==> src/rtl/ps2_pkg.sv <==
// ps2_pkg: shared scan-code and key_event constants for the PS/2 front end.
// Byte classification helper used by the prefix FSM.
package ps2_pkg;

    localparam logic [7:0] SC_PREFIX_EXT   = 8'hE0;
    localparam logic [7:0] SC_PREFIX_BRK   = 8'hF0;
    localparam logic [7:0] SC_PREFIX_PAUSE = 8'hE1;
    localparam logic [7:0] SC_W            = 8'h1D;
    localparam logic [7:0] SC_A            = 8'h1C;
    localparam logic [7:0] SC_S            = 8'h1B;
    localparam logic [7:0] SC_D            = 8'h23;
    localparam logic [7:0] SC_G            = 8'h34;

    localparam int KE_VALID = 10;
    localparam int KE_EXT   = 9;
    localparam int KE_BRK   = 8;

    typedef enum logic [1:0] {
        BC_KEY,
        BC_EXT,
        BC_BRK,
        BC_PAUSE
    } byte_class_e;

    function automatic byte_class_e classify(input logic [7:0] b);
        byte_class_e c;
        unique case (1'b1)
            (b == SC_PREFIX_PAUSE): c = BC_PAUSE;
            (b == SC_PREFIX_EXT):   c = BC_EXT;
            (b == SC_PREFIX_BRK):   c = BC_BRK;
            default:                c = BC_KEY;
        endcase
        return c;
    endfunction

endpackage

==> src/rtl/ps2_key_decoder_frame_rx.sv <==
// ps2_frame_rx: pin sync, falling-edge detect and 11-bit frame deserialiser.
// Parity checked only when PS2_PARITY_CHECK_EN is defined.
module ps2_frame_rx #(
    parameter int TIMEOUT_CYCLES = 100000
) (
    input  logic       clk,
    input  logic       rstn,
    input  logic       ps2_clk,
    input  logic       ps2_data,
    output logic [7:0] rx_byte,
    output logic       rx_valid,
    output logic       rx_bad,
    output logic       rx_tout
);

    localparam int TW = $clog2(TIMEOUT_CYCLES + 1);
    localparam logic [TW-1:0] TMAX = TW'(TIMEOUT_CYCLES);

    logic [1:0]    clk_sync;
    logic [1:0]    data_sync;
    logic          clk_hist;
    logic          fall;
    logic          bit_in;
    logic [3:0]    bit_cnt;
    logic [7:0]    shreg;
    logic [TW-1:0] tcnt;
    logic          par_ok;

    assign fall    = clk_hist & ~clk_sync[1];
    assign bit_in  = data_sync[1];
    assign rx_byte = shreg;

    // two-flop synchronisers plus clock history; idle bus is high
    always_ff @(posedge clk or negedge rstn) begin
        if (!rstn) begin
            clk_sync  <= 2'b11;
            data_sync <= 2'b11;
            clk_hist  <= 1'b1;
        end else begin
            clk_sync  <= {clk_sync[0], ps2_clk};
            data_sync <= {data_sync[0], ps2_data};
            clk_hist  <= clk_sync[1];
        end
    end

`ifdef PS2_PARITY_CHECK_EN
    logic par_bit;

    // capture the parity bit of the current frame
    always_ff @(posedge clk or negedge rstn) begin
        if (!rstn) begin
            par_bit <= 1'b0;
        end else if (fall && bit_cnt == 4'd9) begin
            par_bit <= bit_in;
        end
    end

    assign par_ok = ^{shreg, par_bit};
`else
    assign par_ok = 1'b1;
`endif

    // bit counter, shift register, idle timeout; an edge beats the timeout
    always_ff @(posedge clk or negedge rstn) begin
        if (!rstn) begin
            bit_cnt  <= '0;
            shreg    <= '0;
            tcnt     <= '0;
            rx_valid <= 1'b0;
            rx_bad   <= 1'b0;
            rx_tout  <= 1'b0;
        end else begin
            rx_valid <= 1'b0;
            rx_bad   <= 1'b0;
            rx_tout  <= 1'b0;
            if (fall) begin
                tcnt <= '0;
                unique case (1'b1)
                    (bit_cnt == 4'd0): begin
                        if (!bit_in) bit_cnt <= 4'd1;
                    end
                    (bit_cnt >= 4'd1 && bit_cnt <= 4'd8): begin
                        shreg   <= {bit_in, shreg[7:1]};
                        bit_cnt <= bit_cnt + 4'd1;
                    end
                    (bit_cnt == 4'd9): begin
                        bit_cnt <= 4'd10;
                    end
                    default: begin
                        bit_cnt <= '0;
                        if (bit_in && par_ok) rx_valid <= 1'b1;
                        else                  rx_bad   <= 1'b1;
                    end
                endcase
            end else if (bit_cnt != 4'd0) begin
                if (tcnt == TMAX) begin
                    tcnt    <= '0;
                    bit_cnt <= '0;
                    rx_tout <= 1'b1;
                end else begin
                    tcnt <= tcnt + 1'b1;
                end
            end else begin
                tcnt <= '0;
            end
        end
    end

endmodule

==> src/rtl/ps2_key_decoder.sv <==
// ps2_key_decoder: PS/2 set-2 receiver folding E0/F0/E1 prefixes into key_event.
// Optional parity check: define PS2_PARITY_CHECK_EN.
module ps2_key_decoder
    import ps2_pkg::*;
#(
    parameter int TIMEOUT_CYCLES = 100000
) (
    input  logic        clk,
    input  logic        rstn,
    input  logic        ps2_clk,
    input  logic        ps2_data,
    output logic [10:0] key_event,
    output logic        frame_err
);

    logic [7:0]  rx_byte;
    logic        rx_valid;
    logic        rx_bad;
    logic        rx_tout;
    logic        ext, ext_n;
    logic        brk, brk_n;
    logic [2:0]  skip, skip_n;
    logic [10:0] ev_n;

    ps2_frame_rx #(
        .TIMEOUT_CYCLES(TIMEOUT_CYCLES)
    ) u_rx (
        .clk      (clk),
        .rstn     (rstn),
        .ps2_clk  (ps2_clk),
        .ps2_data (ps2_data),
        .rx_byte  (rx_byte),
        .rx_valid (rx_valid),
        .rx_bad   (rx_bad),
        .rx_tout  (rx_tout)
    );

    assign frame_err = rx_bad | rx_tout;

    // prefix state and one-cycle event register
    always_ff @(posedge clk or negedge rstn) begin
        if (!rstn) begin
            ext       <= 1'b0;
            brk       <= 1'b0;
            skip      <= '0;
            key_event <= '0;
        end else begin
            ext       <= ext_n;
            brk       <= brk_n;
            skip      <= skip_n;
            key_event <= ev_n;
        end
    end

    // a bad frame drops pending prefixes; a timeout keeps them
    always_comb begin
        ext_n  = ext;
        brk_n  = brk;
        skip_n = skip;
        ev_n   = '0;
        if (rx_bad) begin
            ext_n = 1'b0;
            brk_n = 1'b0;
        end else if (rx_valid) begin
            if (skip != 3'd0) begin
                skip_n = skip - 3'd1;
            end else begin
                unique case (classify(rx_byte))
                    BC_PAUSE: skip_n = 3'd7;
                    BC_EXT:   ext_n  = 1'b1;
                    BC_BRK:   brk_n  = 1'b1;
                    default: begin
                        ev_n[KE_VALID] = 1'b1;
                        ev_n[KE_EXT]   = ext;
                        ev_n[KE_BRK]   = brk;
                        ev_n[7:0]      = rx_byte;
                        ext_n          = 1'b0;
                        brk_n          = 1'b0;
                    end
                endcase
            end
        end
    end

endmodule

==> config.mk <==
export PLATFORM = asap7
export DESIGN_NAME = ps2_key_decoder
export DESIGN_NICKNAME = d
export VERILOG_FILES = /design/src/rtl/ps2_pkg.sv /design/src/rtl/ps2_key_decoder_frame_rx.sv /design/src/rtl/ps2_key_decoder.sv
export SDC_FILE = /design/constraint.sdc
export NUM_CORES = 1
export LEC_CHECK = 0
export BUFFER_PORTS_ARGS = -buffer_cell BUFx4_ASAP7_75t_R
export CORE_ASPECT_RATIO = 1.75
export CORE_MARGIN = 1.5
export CORE_UTILIZATION = 47
export CORNER = TC
export DETAILED_ROUTE_END_ITERATION = 16
export PLACE_DENSITY = 0.66
export SLEW_MARGIN = 20
export SYNTH_ARGS = -nofsm -noshare
export SYNTH_HDL_FRONTEND = slang
export SYNTH_SLANG_ARGS = --single-unit
==> constraint.sdc <==
# times in ps, capacitances in fF
create_clock -name clk -period 345 [get_ports clk]
set_input_delay 69 -clock clk [delete_from_list [all_inputs] [get_ports clk]]
set_output_delay 69 -clock clk [all_outputs]
set_load 0.5 [all_outputs]
[Word-level counts from Yosys, hierarchy flattened]
Index checks and enable logic that the tools add are counted.
Word-level totals
  flip-flop bits (word level): 53
  input bits: 4
  output and inout bits: 12
  logic and storage cells: 86
Cells by class
  add/subtract/negate cells: 3
  $lt $le $gt $ge: 2
  eq/ne operators: 12
  muxes and demuxes: 35
  bitwise logic cells: 4
  reduce and logical (&&, ||, !) cells: 17
Operators with widths (number)
  17-bit two-way mux: 3
  11-bit two-way mux: 4
  8-bit == test (second input constant): 3
  17-bit by 1-bit adder with 17-bit output (second input constant): 1
  17-bit == test (second input constant): 1
  4-bit two-way mux: 4
  1-bit two-way mux: 15
  4-bit one-hot mux with 3 select lines: 1
  3-bit AND reduction: 4
  2-bit nonzero test: 4
  2-bit two-way mux: 3
  3-bit two-way mux: 2
  2-bit by 1-bit inequality test with 1-bit output (second input constant): 3
  2-bit one-hot mux with 3 select lines: 1
  3-bit OR reduction: 2
  4-bit by 1-bit adder with 4-bit output (second input constant): 1
  2-bit == test (second input constant): 2
  4-bit == test (second input constant): 1
  4-bit by 1-bit >= comparator with 1-bit output (second input constant): 1
  4-bit less-or-equal comparator (second input constant): 1
  4-bit logical NOT: 1
  1-bit one-hot mux with 2 select lines: 2
  4-bit nonzero test: 1
  2-bit OR reduction: 2
  other kinds (9): 10

[Longest topological paths before layout]
Gate-level depths: netlist (run 1).
  depth in word-level cells: 11
  gate-level depth with buffers: 6
  mapped depth without buffers: 5

[Cells and area by module]
A second synthesis (run 1) with hierarchy kept.
Second synthesis, totals
  cells, all modules: 239
  area, all modules: 36.610 µm²
Modules (own cells, without submodules)
  ps2_frame_rx: instances 1, cells each 162, area each 25.048 µm², sequential area each 14.026 µm²
  ps2_key_decoder: instances 1, cells each 77, area each 11.562 µm², sequential area each 6.065 µm²

[Least setup slack after synthesis (run 1)]
OpenSTA, ideal clock, no wires.
  path type: flip-flop to flip-flop
  from: register u_rx.tcnt[0]
  to: register u_rx.tcnt[14]
  arrival: 288.0 ps
  path slack: 37.0 ps
  cell stages (with the launch flop): 7
  clock period less this slack: 308.0 ps
  cells stage by stage: DFFASRHQNx1 OR5x1 BUFx3 OR4x2 OR4x1 NAND2x1 AND3x2
On the way
  word-level cells in the longest chain between the ends: 4
  elaborated cells on any way between the ends: 5
RTL lines
  from (decl): line ps2_key_decoder_frame_rx.sv:26  | logic [TW-1:0] tcnt;
  from (signal assigned): line ps2_key_decoder_frame_rx.sv:101  | tcnt <= tcnt + 1'b1;
  17-bit by 1-bit adder with 17-bit output or 17-bit == test (tied branches): line ps2_key_decoder_frame_rx.sv:101, ps2_key_decoder_frame_rx.sv:96
  17-bit two-way mux (*): line ps2_key_decoder_frame_rx.sv:96  | if (tcnt == TMAX) begin
  17-bit two-way mux (*): line ps2_key_decoder_frame_rx.sv:95  | end else if (bit_cnt != 4'd0) begin
  17-bit two-way mux (*): line ps2_key_decoder_frame_rx.sv:76  | if (fall) begin
Mark *: on every way between the ends. The rest lies on a longest branch, timed or not.
A chain may end at the register's enable or synchronous reset.

[Final worst setup path (run 1)]
  from: register u_rx.tcnt[1]
  to: register u_rx.tcnt[14]
Same word-level chain as after synthesis.

==> qor.yml, run 1 <==
status:
  outcome: "finished clean"
pwr:
  comb_power_share: 0.266
  switching_share: 0.363
  peakVddDrop_mv: 3.56
  p_leak_nw: 28.3
  p_seq_frac: 0.487
  fin_total_pwr_uw: 385
  switching_power_uw: 140
  p_clk_frac: 0.247
  power_density_nw_per_um2: 9070
  power.internal_uw: 245
logic_synthesis:
  yosys.area.top_type: "DFFASRHQNx1"
  async_flop_share: 1.00
  netlist.area_leader.share: 0.564
  yosys_warnings: 1
  synth.area.top_cells: "DFFASRHQNx1 56%, AND3x1 5.7%, INVx1 4.5%"
  avgSynthCellArea_sq_um: 0.152
  synthCells: 234
  ys_ff_latch: 53
  synth_area_sq_um: 35.6
  ys_types: 31
  synth.most_common_cell: "DFFASRHQNx1"
  ys_top_cells_by_count: "53 x DFFASRHQNx1, 37 x INVx1, 23 x AND3x1"
  synth_flop_cell: "DFFASRHQNx1"
  synth-seq-area-share: 0.564
sta:
  holdWs_ps: 15.2
  post-route-min-period_ps: 302
  timing.fmax_mhz: 3310
  slew-limit-headroom: 0.593
  rsz0062_at_grt: "no"
  fin_setup_tns_ps: 0
  min_period_over_period: 0.876
  worst_slew_pin_slew_ps: 130
  hold_viol: 0
  slew_viol_final: 0
  skew_ps: 4.47
  setup_violations: 0
final_layout:
  nets: 309
  syn2layout_area_growth_pct: 19.4
  finalInstanceArea_sq_um: 42.5
  antenna_cells: 0
  regArea_sq_um: 20.1
  multi_input_area_sq_um: 13.4
  instances_no_fill: 390
  layout-drive-gt1-share: 0.193
  nFillCells: 406
drt:
  antenna_left: 0
  drc_errors: 0
  drt_iter0_markers: 33
  routed_wl_microns: 525
  firstDrtPassIters: 2
  dr_total_vias: 2156
  wl_per_cell_microns: 1.35
  viasPerCell: 5.53
floorplanning:
  io_pins: 16
  rows: 42
  die-area_sq_um: 139
  die-height_microns: 14.5
  core_area_sq_um: 74.1
  initial_core_util: 0.481
  die_w_microns: 9.58
job:
  cap_violations: 0
grt:
  overflow: 0
  grt_max_degree: 54
  grt_pass1_vias: 2068
  grt_pass1_wl_microns: 891
  grt_usage: 0.0498
worst_setup_path:
  required_ps: 387
  crit_fanout: 7
  crit_path_start_kind: "flip-flop"
  worstSetupPathType: "flip-flop to flip-flop"
  end_kind: "flip-flop"
  worstPathArrival_ps: 344
place:
  portBuffers: 15
  postPlaceCellArea_sq_um: 41.7
  gp_congestion: 0.508
  place_inst: 382
  hpwl_microns: 397
cts:
  cts_setup_buffers: 0
  cts_resized: 0
  cts_sinks: 53
  ctsHoldBuffers: 0
  htreeDepth: 2
  cts_tree: "done"
  insertion_delay_ps: 59
  root_buffer: "BUFx4"
  clk_path_buf_depth: 2
  cts_made_buffers: 5
  clk_pin_slew_worst_paths_ps: 27
hold_path:
  hold_class: "input pin to flip-flop"
## cells by family (layout without fill, tap and decap cells)
kind of cell           after synthesis  after routing  share of synthesized area
buffers and inverters               43             63                     0.0581
AND/OR/NAND/NOR                    101            101                      0.260
AO/OA/AOI/OAI                       32             32                     0.0983
flip-flops                          53             53                      0.564
XOR/XNOR                             4              4                     0.0184
other                                1             53                    0.00123
## worst paths after layout
check / start / to / slack [ps] / depth (start not counted)
setup reg to reg: u_rx.tcnt[1]$_DFF_PN0_ / u_rx.tcnt[14]$_DFF_PN0_ / 43 / 5
hold / removal: ps2_data / u_rx.data_sync[0]$_DFF_PN1_ / 15 / 1
min in group asynchronous: rstn / skip[2]$_DFFE_PN0P_ / 27 / 1
max in group asynchronous: rstn / u_rx.data_sync[0]$_DFF_PN1_ / 249 / 1
hold reg to reg: u_rx.data_sync[0]$_DFF_PN1_ / u_rx.data_sync[1]$_DFF_PN1_ / 46 / 1
setup / recovery: u_rx.tcnt[1]$_DFF_PN0_ / u_rx.tcnt[14]$_DFF_PN0_ / 43 / 5
## placed cells by master (no fill, tap or decap), types with 2 or more instances in the layout
master	instances
INVx1	37
OAI21x1	7
OR4x1	4
BUFx3	3
BUFx4	20
OA21x2	13
NAND2x1	18
TIEHIx1	53
AND3x1	23
OR2x2	6
AND4x1	6
AO21x1	5
NOR2x1	14
DFFASRHQNx1	53
XNOR2x2	2
AND2x2	7
OR3x1	16
AOI21x1	2
OR5x1	2
## cell type report
class / instances / area share
Inverter: 37 / 0.0381
Clock inverter: 2 / 0.00377
Tie cell: 53 / 0.0545
Timing Repair Buffer: 18 / 0.0422
Tap cell: 84 / 0.0576
Multi-Input combinational cell: 137 / 0.315
Clock buffer: 6 / 0.0161
Sequential cell: 53 / 0.473
## state kept, by name (all words and copies together) (netlist names)
signal / flops
key_event: 11
u_rx.rx_bad: 1
brk: 1
u_rx.bit_cnt: 4
u_rx.rx_byte: 8
u_rx.rx_tout: 1
skip: 3
u_rx.data_sync: 2
u_rx.rx_valid: 1
ext: 1
u_rx.clk_sync: 2
u_rx.clk_hist: 1
u_rx.tcnt: 17
## critical path: stages (launching register included)
cell,delay (ps)
DFFASRHQNx1,79
OR5x1,58
OR4x2,59
OR4x1,47
NAND2x1,13
AND3x2,29
## power groups by stage
stage / registers (mW) / clock network [mW] / logic [mW]
after floorplan: 0.186 / 0 / 0.0901
after global placement: 0.192 / 0 / 0.102
after detailed placement: 0.193 / 0 / 0.102
after CTS: 0.188 / 0.0974 / 0.103
after global routing: 0.190 / 0.103 / 0.108
final: 0.188 / 0.0952 / 0.102
## per-layer routing
metal	GRT usage	wire, microns	up-vias	share of wire
M7	0	0	-	0
M6	0	0	0	0
M5	0.0204	15	0	0.029
M4	0.0132	23	9	0.044
M3	0.122	317	62	0.60
M2	0.0820	169	1231	0.32
M1	-	-	854	-
## through the flow
| step | utilization | setup slack (ps) |
|---|---|---|
| 2_1_floorplan | - | 37.0 |
| 3_3_place_gp | 0.562 | 49.6 |
| 3_5_place_dp | 0.562 | 45.7 |
| 4_1_cts | 0.574 | 43.2 |
| 5_1_grt | 0.574 | 35.5 |
| 6_report | 0.574 | 43.0 |
Note: power is estimated with default switching activity, not from simulation.
==> run 2, diff against run 1 <==
- clock period: 345 -> 390 ps (I/O delays scaled with it)
==> qor.yml, run 2 (same netlist as run 1, synthesis figures left out) <==
final_layout:
  multi_input_area_sq_um: 13.4  # unchanged
  nets: 306  # was 309
  finalInstanceArea_sq_um: 42.2  # was 42.5 sq um
  final_cell_mix: "53 x DFFASRHQNx1, 53 x TIEHIx1, 37 x INVx1, 23 x AND3x1, 20 x BUFx4"  # unchanged
  layout-drive-gt1-share: 0.185  # was 0.193
  antenna_cells: 0  # unchanged
  nFillCells: 414  # was 406
  top_register: "u_rx.tcnt"  # unchanged
  largest_register_ffs: 17  # unchanged
  regArea_sq_um: 20.1  # unchanged
  utilization: 0.570  # was 0.574
  instances_no_fill: 387  # was 390
  syn2layout_area_growth_pct: 18.6  # was 19.4%
worst_setup_path:
  crit_path_start_kind: "flip-flop"  # unchanged
  end_kind: "flip-flop"  # unchanged
  cp_cell_sequence: "OR5x1 -> OR4x2 -> OR4x1 -> NAND2x1 -> AND3x2"  # unchanged
  r2r_slack_ps: 63  # was 43 ps
  crit_fanout: 7  # unchanged
  required_ps: 432  # was 387 ps
  worstSetupPathType: "flip-flop to flip-flop"  # unchanged
  worstPathArrival_ps: 369  # was 344 ps
  worstReg2RegStart: "u_rx.tcnt[0]$_DFF_PN0_"  # was u_rx.tcnt[1]$_DFF_PN0_
  slowest_stage: "DFFASRHQNx1"  # unchanged
  r2r_end: "u_rx.tcnt[14]$_DFF_PN0_"  # unchanged
  worstRegToRegCells: 5  # unchanged
  cp_slowest_stage_delay_ps: 81  # was 79 ps
sta:
  fin_ws_ps: 62.5  # was 43.0 ps
  setup_violations: 0  # unchanged
  slew-limit-headroom: 0.562  # was 0.593
  min_period_over_period: 0.840  # was 0.876
  hold_viol: 0  # unchanged
  worst_slew_pin_slew_ps: 140  # was 130 ps
  timing.fmax_mhz: 3050  # was 3310 MHz
  post-route-min-period_ps: 327  # was 302 ps
  fin_setup_tns_ps: 0  # unchanged
  skew_ps: 3.82  # was 4.47 ps
  slew_viol_final: 0  # unchanged
  rsz0062_at_grt: "no"  # unchanged
grt:
  overflow: 0  # unchanged
  grt_usage: 0.0496  # was 0.0498
  busiest_layer: "M3"  # unchanged
  grt_max_degree: 54  # unchanged
  grt_pass1_vias: 2040  # was 2,068
  m3_usage: 0.119  # was 0.122
  use_m2: 0.0857  # was 0.0820
  grt_pass1_wl_microns: 874  # was 891 microns
  grtUsagem4: 0.0150  # was 0.0132
cts:
  htreeDepth: 2  # unchanged
  root_buffer: "BUFx4"  # unchanged
  insertion_delay_ps: 58  # was 59 ps
  cts_made_buffers: 5  # unchanged
  cts_setup_buffers: 0  # unchanged
  ctsHoldBuffers: 0  # unchanged
  cts_resized: 0  # unchanged
  cts_tree: "done"  # unchanged
  clk_path_buf_depth: 2  # unchanged
  cts_sinks: 53  # unchanged
  clk_pin_slew_worst_paths_ps: 27  # about the same
hold_path:
  hold_end: "u_rx.data_sync[0]$_DFF_PN1_"  # unchanged
  min-delay-start: "ps2_data"  # unchanged
  hold_path_depth: 1  # unchanged
  hold_class: "input pin to flip-flop"  # unchanged
drt:
  drc_errors: 0  # unchanged
  firstDrtPassIters: 2  # unchanged
  wl_per_cell_microns: 1.35  # about the same
  routed_wl_microns: 524  # was 525 microns
  dr_total_vias: 2099  # was 2,156
  viasPerCell: 5.42  # was 5.53
  drt_iter0_markers: 33  # unchanged
  antenna_left: 0  # unchanged
floorplanning:
  die-area_sq_um: 139  # unchanged
  rows: 42  # unchanged
  core_area_sq_um: 74.1  # unchanged
  initial_core_util: 0.481  # unchanged
  die_w_microns: 9.58  # unchanged
  die-height_microns: 14.5  # unchanged
  io_pins: 16  # unchanged
pwr:
  comb_power_share: 0.258  # was 0.266
  power.internal_uw: 217  # was 245 uW
  p_seq_frac: 0.494  # was 0.487
  switching_power_uw: 122  # was 140 uW
  switching_share: 0.359  # was 0.363
  p_leak_nw: 27.8  # was 28.3 nW
  peakVddDrop_mv: 2.80  # was 3.56 mV
  p_clk_frac: 0.248  # was 0.247
  power_density_nw_per_um2: 8010  # was 9070 nW/um^2
place:
  portBuffers: 15  # unchanged
  postPlaceCellArea_sq_um: 41.4  # was 41.7 sq um
  place_inst: 379  # was 382
  dp_worst_setup_slack_ps: 67.2  # was 45.7 ps
  gp_congestion: 0.532  # was 0.508
  hpwl_microns: 405  # was 397 microns
status:
  outcome: "finished clean"  # unchanged
job:
  cap_violations: 0  # unchanged
## run 2: cell types whose count changed in the layout (fill, tap and decap cells not counted), sizes merged
cell	delta
BUF	-2
INV	-1
## run 2: power by group through the flow
| stage | Combinational, mW | Sequential, mW | Clock (mW) |
|---|---|---|---|
| after floorplan | 0.0797 | 0.165 | 0 |
| after global placement | 0.0871 | 0.171 | 0 |
| after detailed placement | 0.0873 | 0.171 | 0 |
| after CTS | 0.0879 | 0.167 | 0.0853 |
| after global routing | 0.0928 | 0.169 | 0.0893 |
| final | 0.0874 | 0.167 | 0.0838 |
## run 2: per-stage QoR
step           hold WS, ps  total power, mW
2_1_floorplan         46.6            0.245
3_3_place_gp          46.9            0.258
3_5_place_dp          47.2            0.259
4_1_cts               22.6            0.340
5_1_grt               19.8            0.351
6_report              23.8            0.338
## run 2: area by class of cell
cell class              count  area share
well taps                  84      0.0580
repair buffers             15      0.0362
inverters                  37      0.0383
tie cells                  53      0.0549
flip-flops and latches     53       0.476
multi-input cells         137       0.317
clock inverters             1     0.00173
clock buffers               7      0.0179
## run 2: how the worst max path moves through the flow
stage / startpoint / end / cells after the start
finish: u_rx.tcnt[0]$_DFF_PN0_ / u_rx.tcnt[14]$_DFF_PN0_ / 5
global route: u_rx.tcnt[0]$_DFF_PN0_ / u_rx.tcnt[14]$_DFF_PN0_ / 5
CTS: u_rx.tcnt[0]$_DFF_PN0_ / u_rx.tcnt[14]$_DFF_PN0_ / 5
detailed placement: u_rx.tcnt[0]$_DFF_PN0_ / u_rx.tcnt[14]$_DFF_PN0_ / 5
global placement: u_rx.tcnt[0]$_DFF_PN0_ / u_rx.tcnt[14]$_DFF_PN0_ / 5
floorplan: u_rx.tcnt[0]$_DFF_PN0_ / u_rx.tcnt[14]$_DFF_PN0_ / 6
## run 2: layer usage
layer | vias up | wire [microns]
M1 | 848 | -
M2 | 1198 | 169
M4 | 10 | 26
M6 | 0 | 0
M7 | - | 0
M3 | 43 | 314
M5 | 0 | 13
## run 2: worst max-delay path: cells and delay by family, from the launching register on
kind	cells	cell delay (ps)
AND/OR/NAND/NOR	5	228
flip-flops	1	81
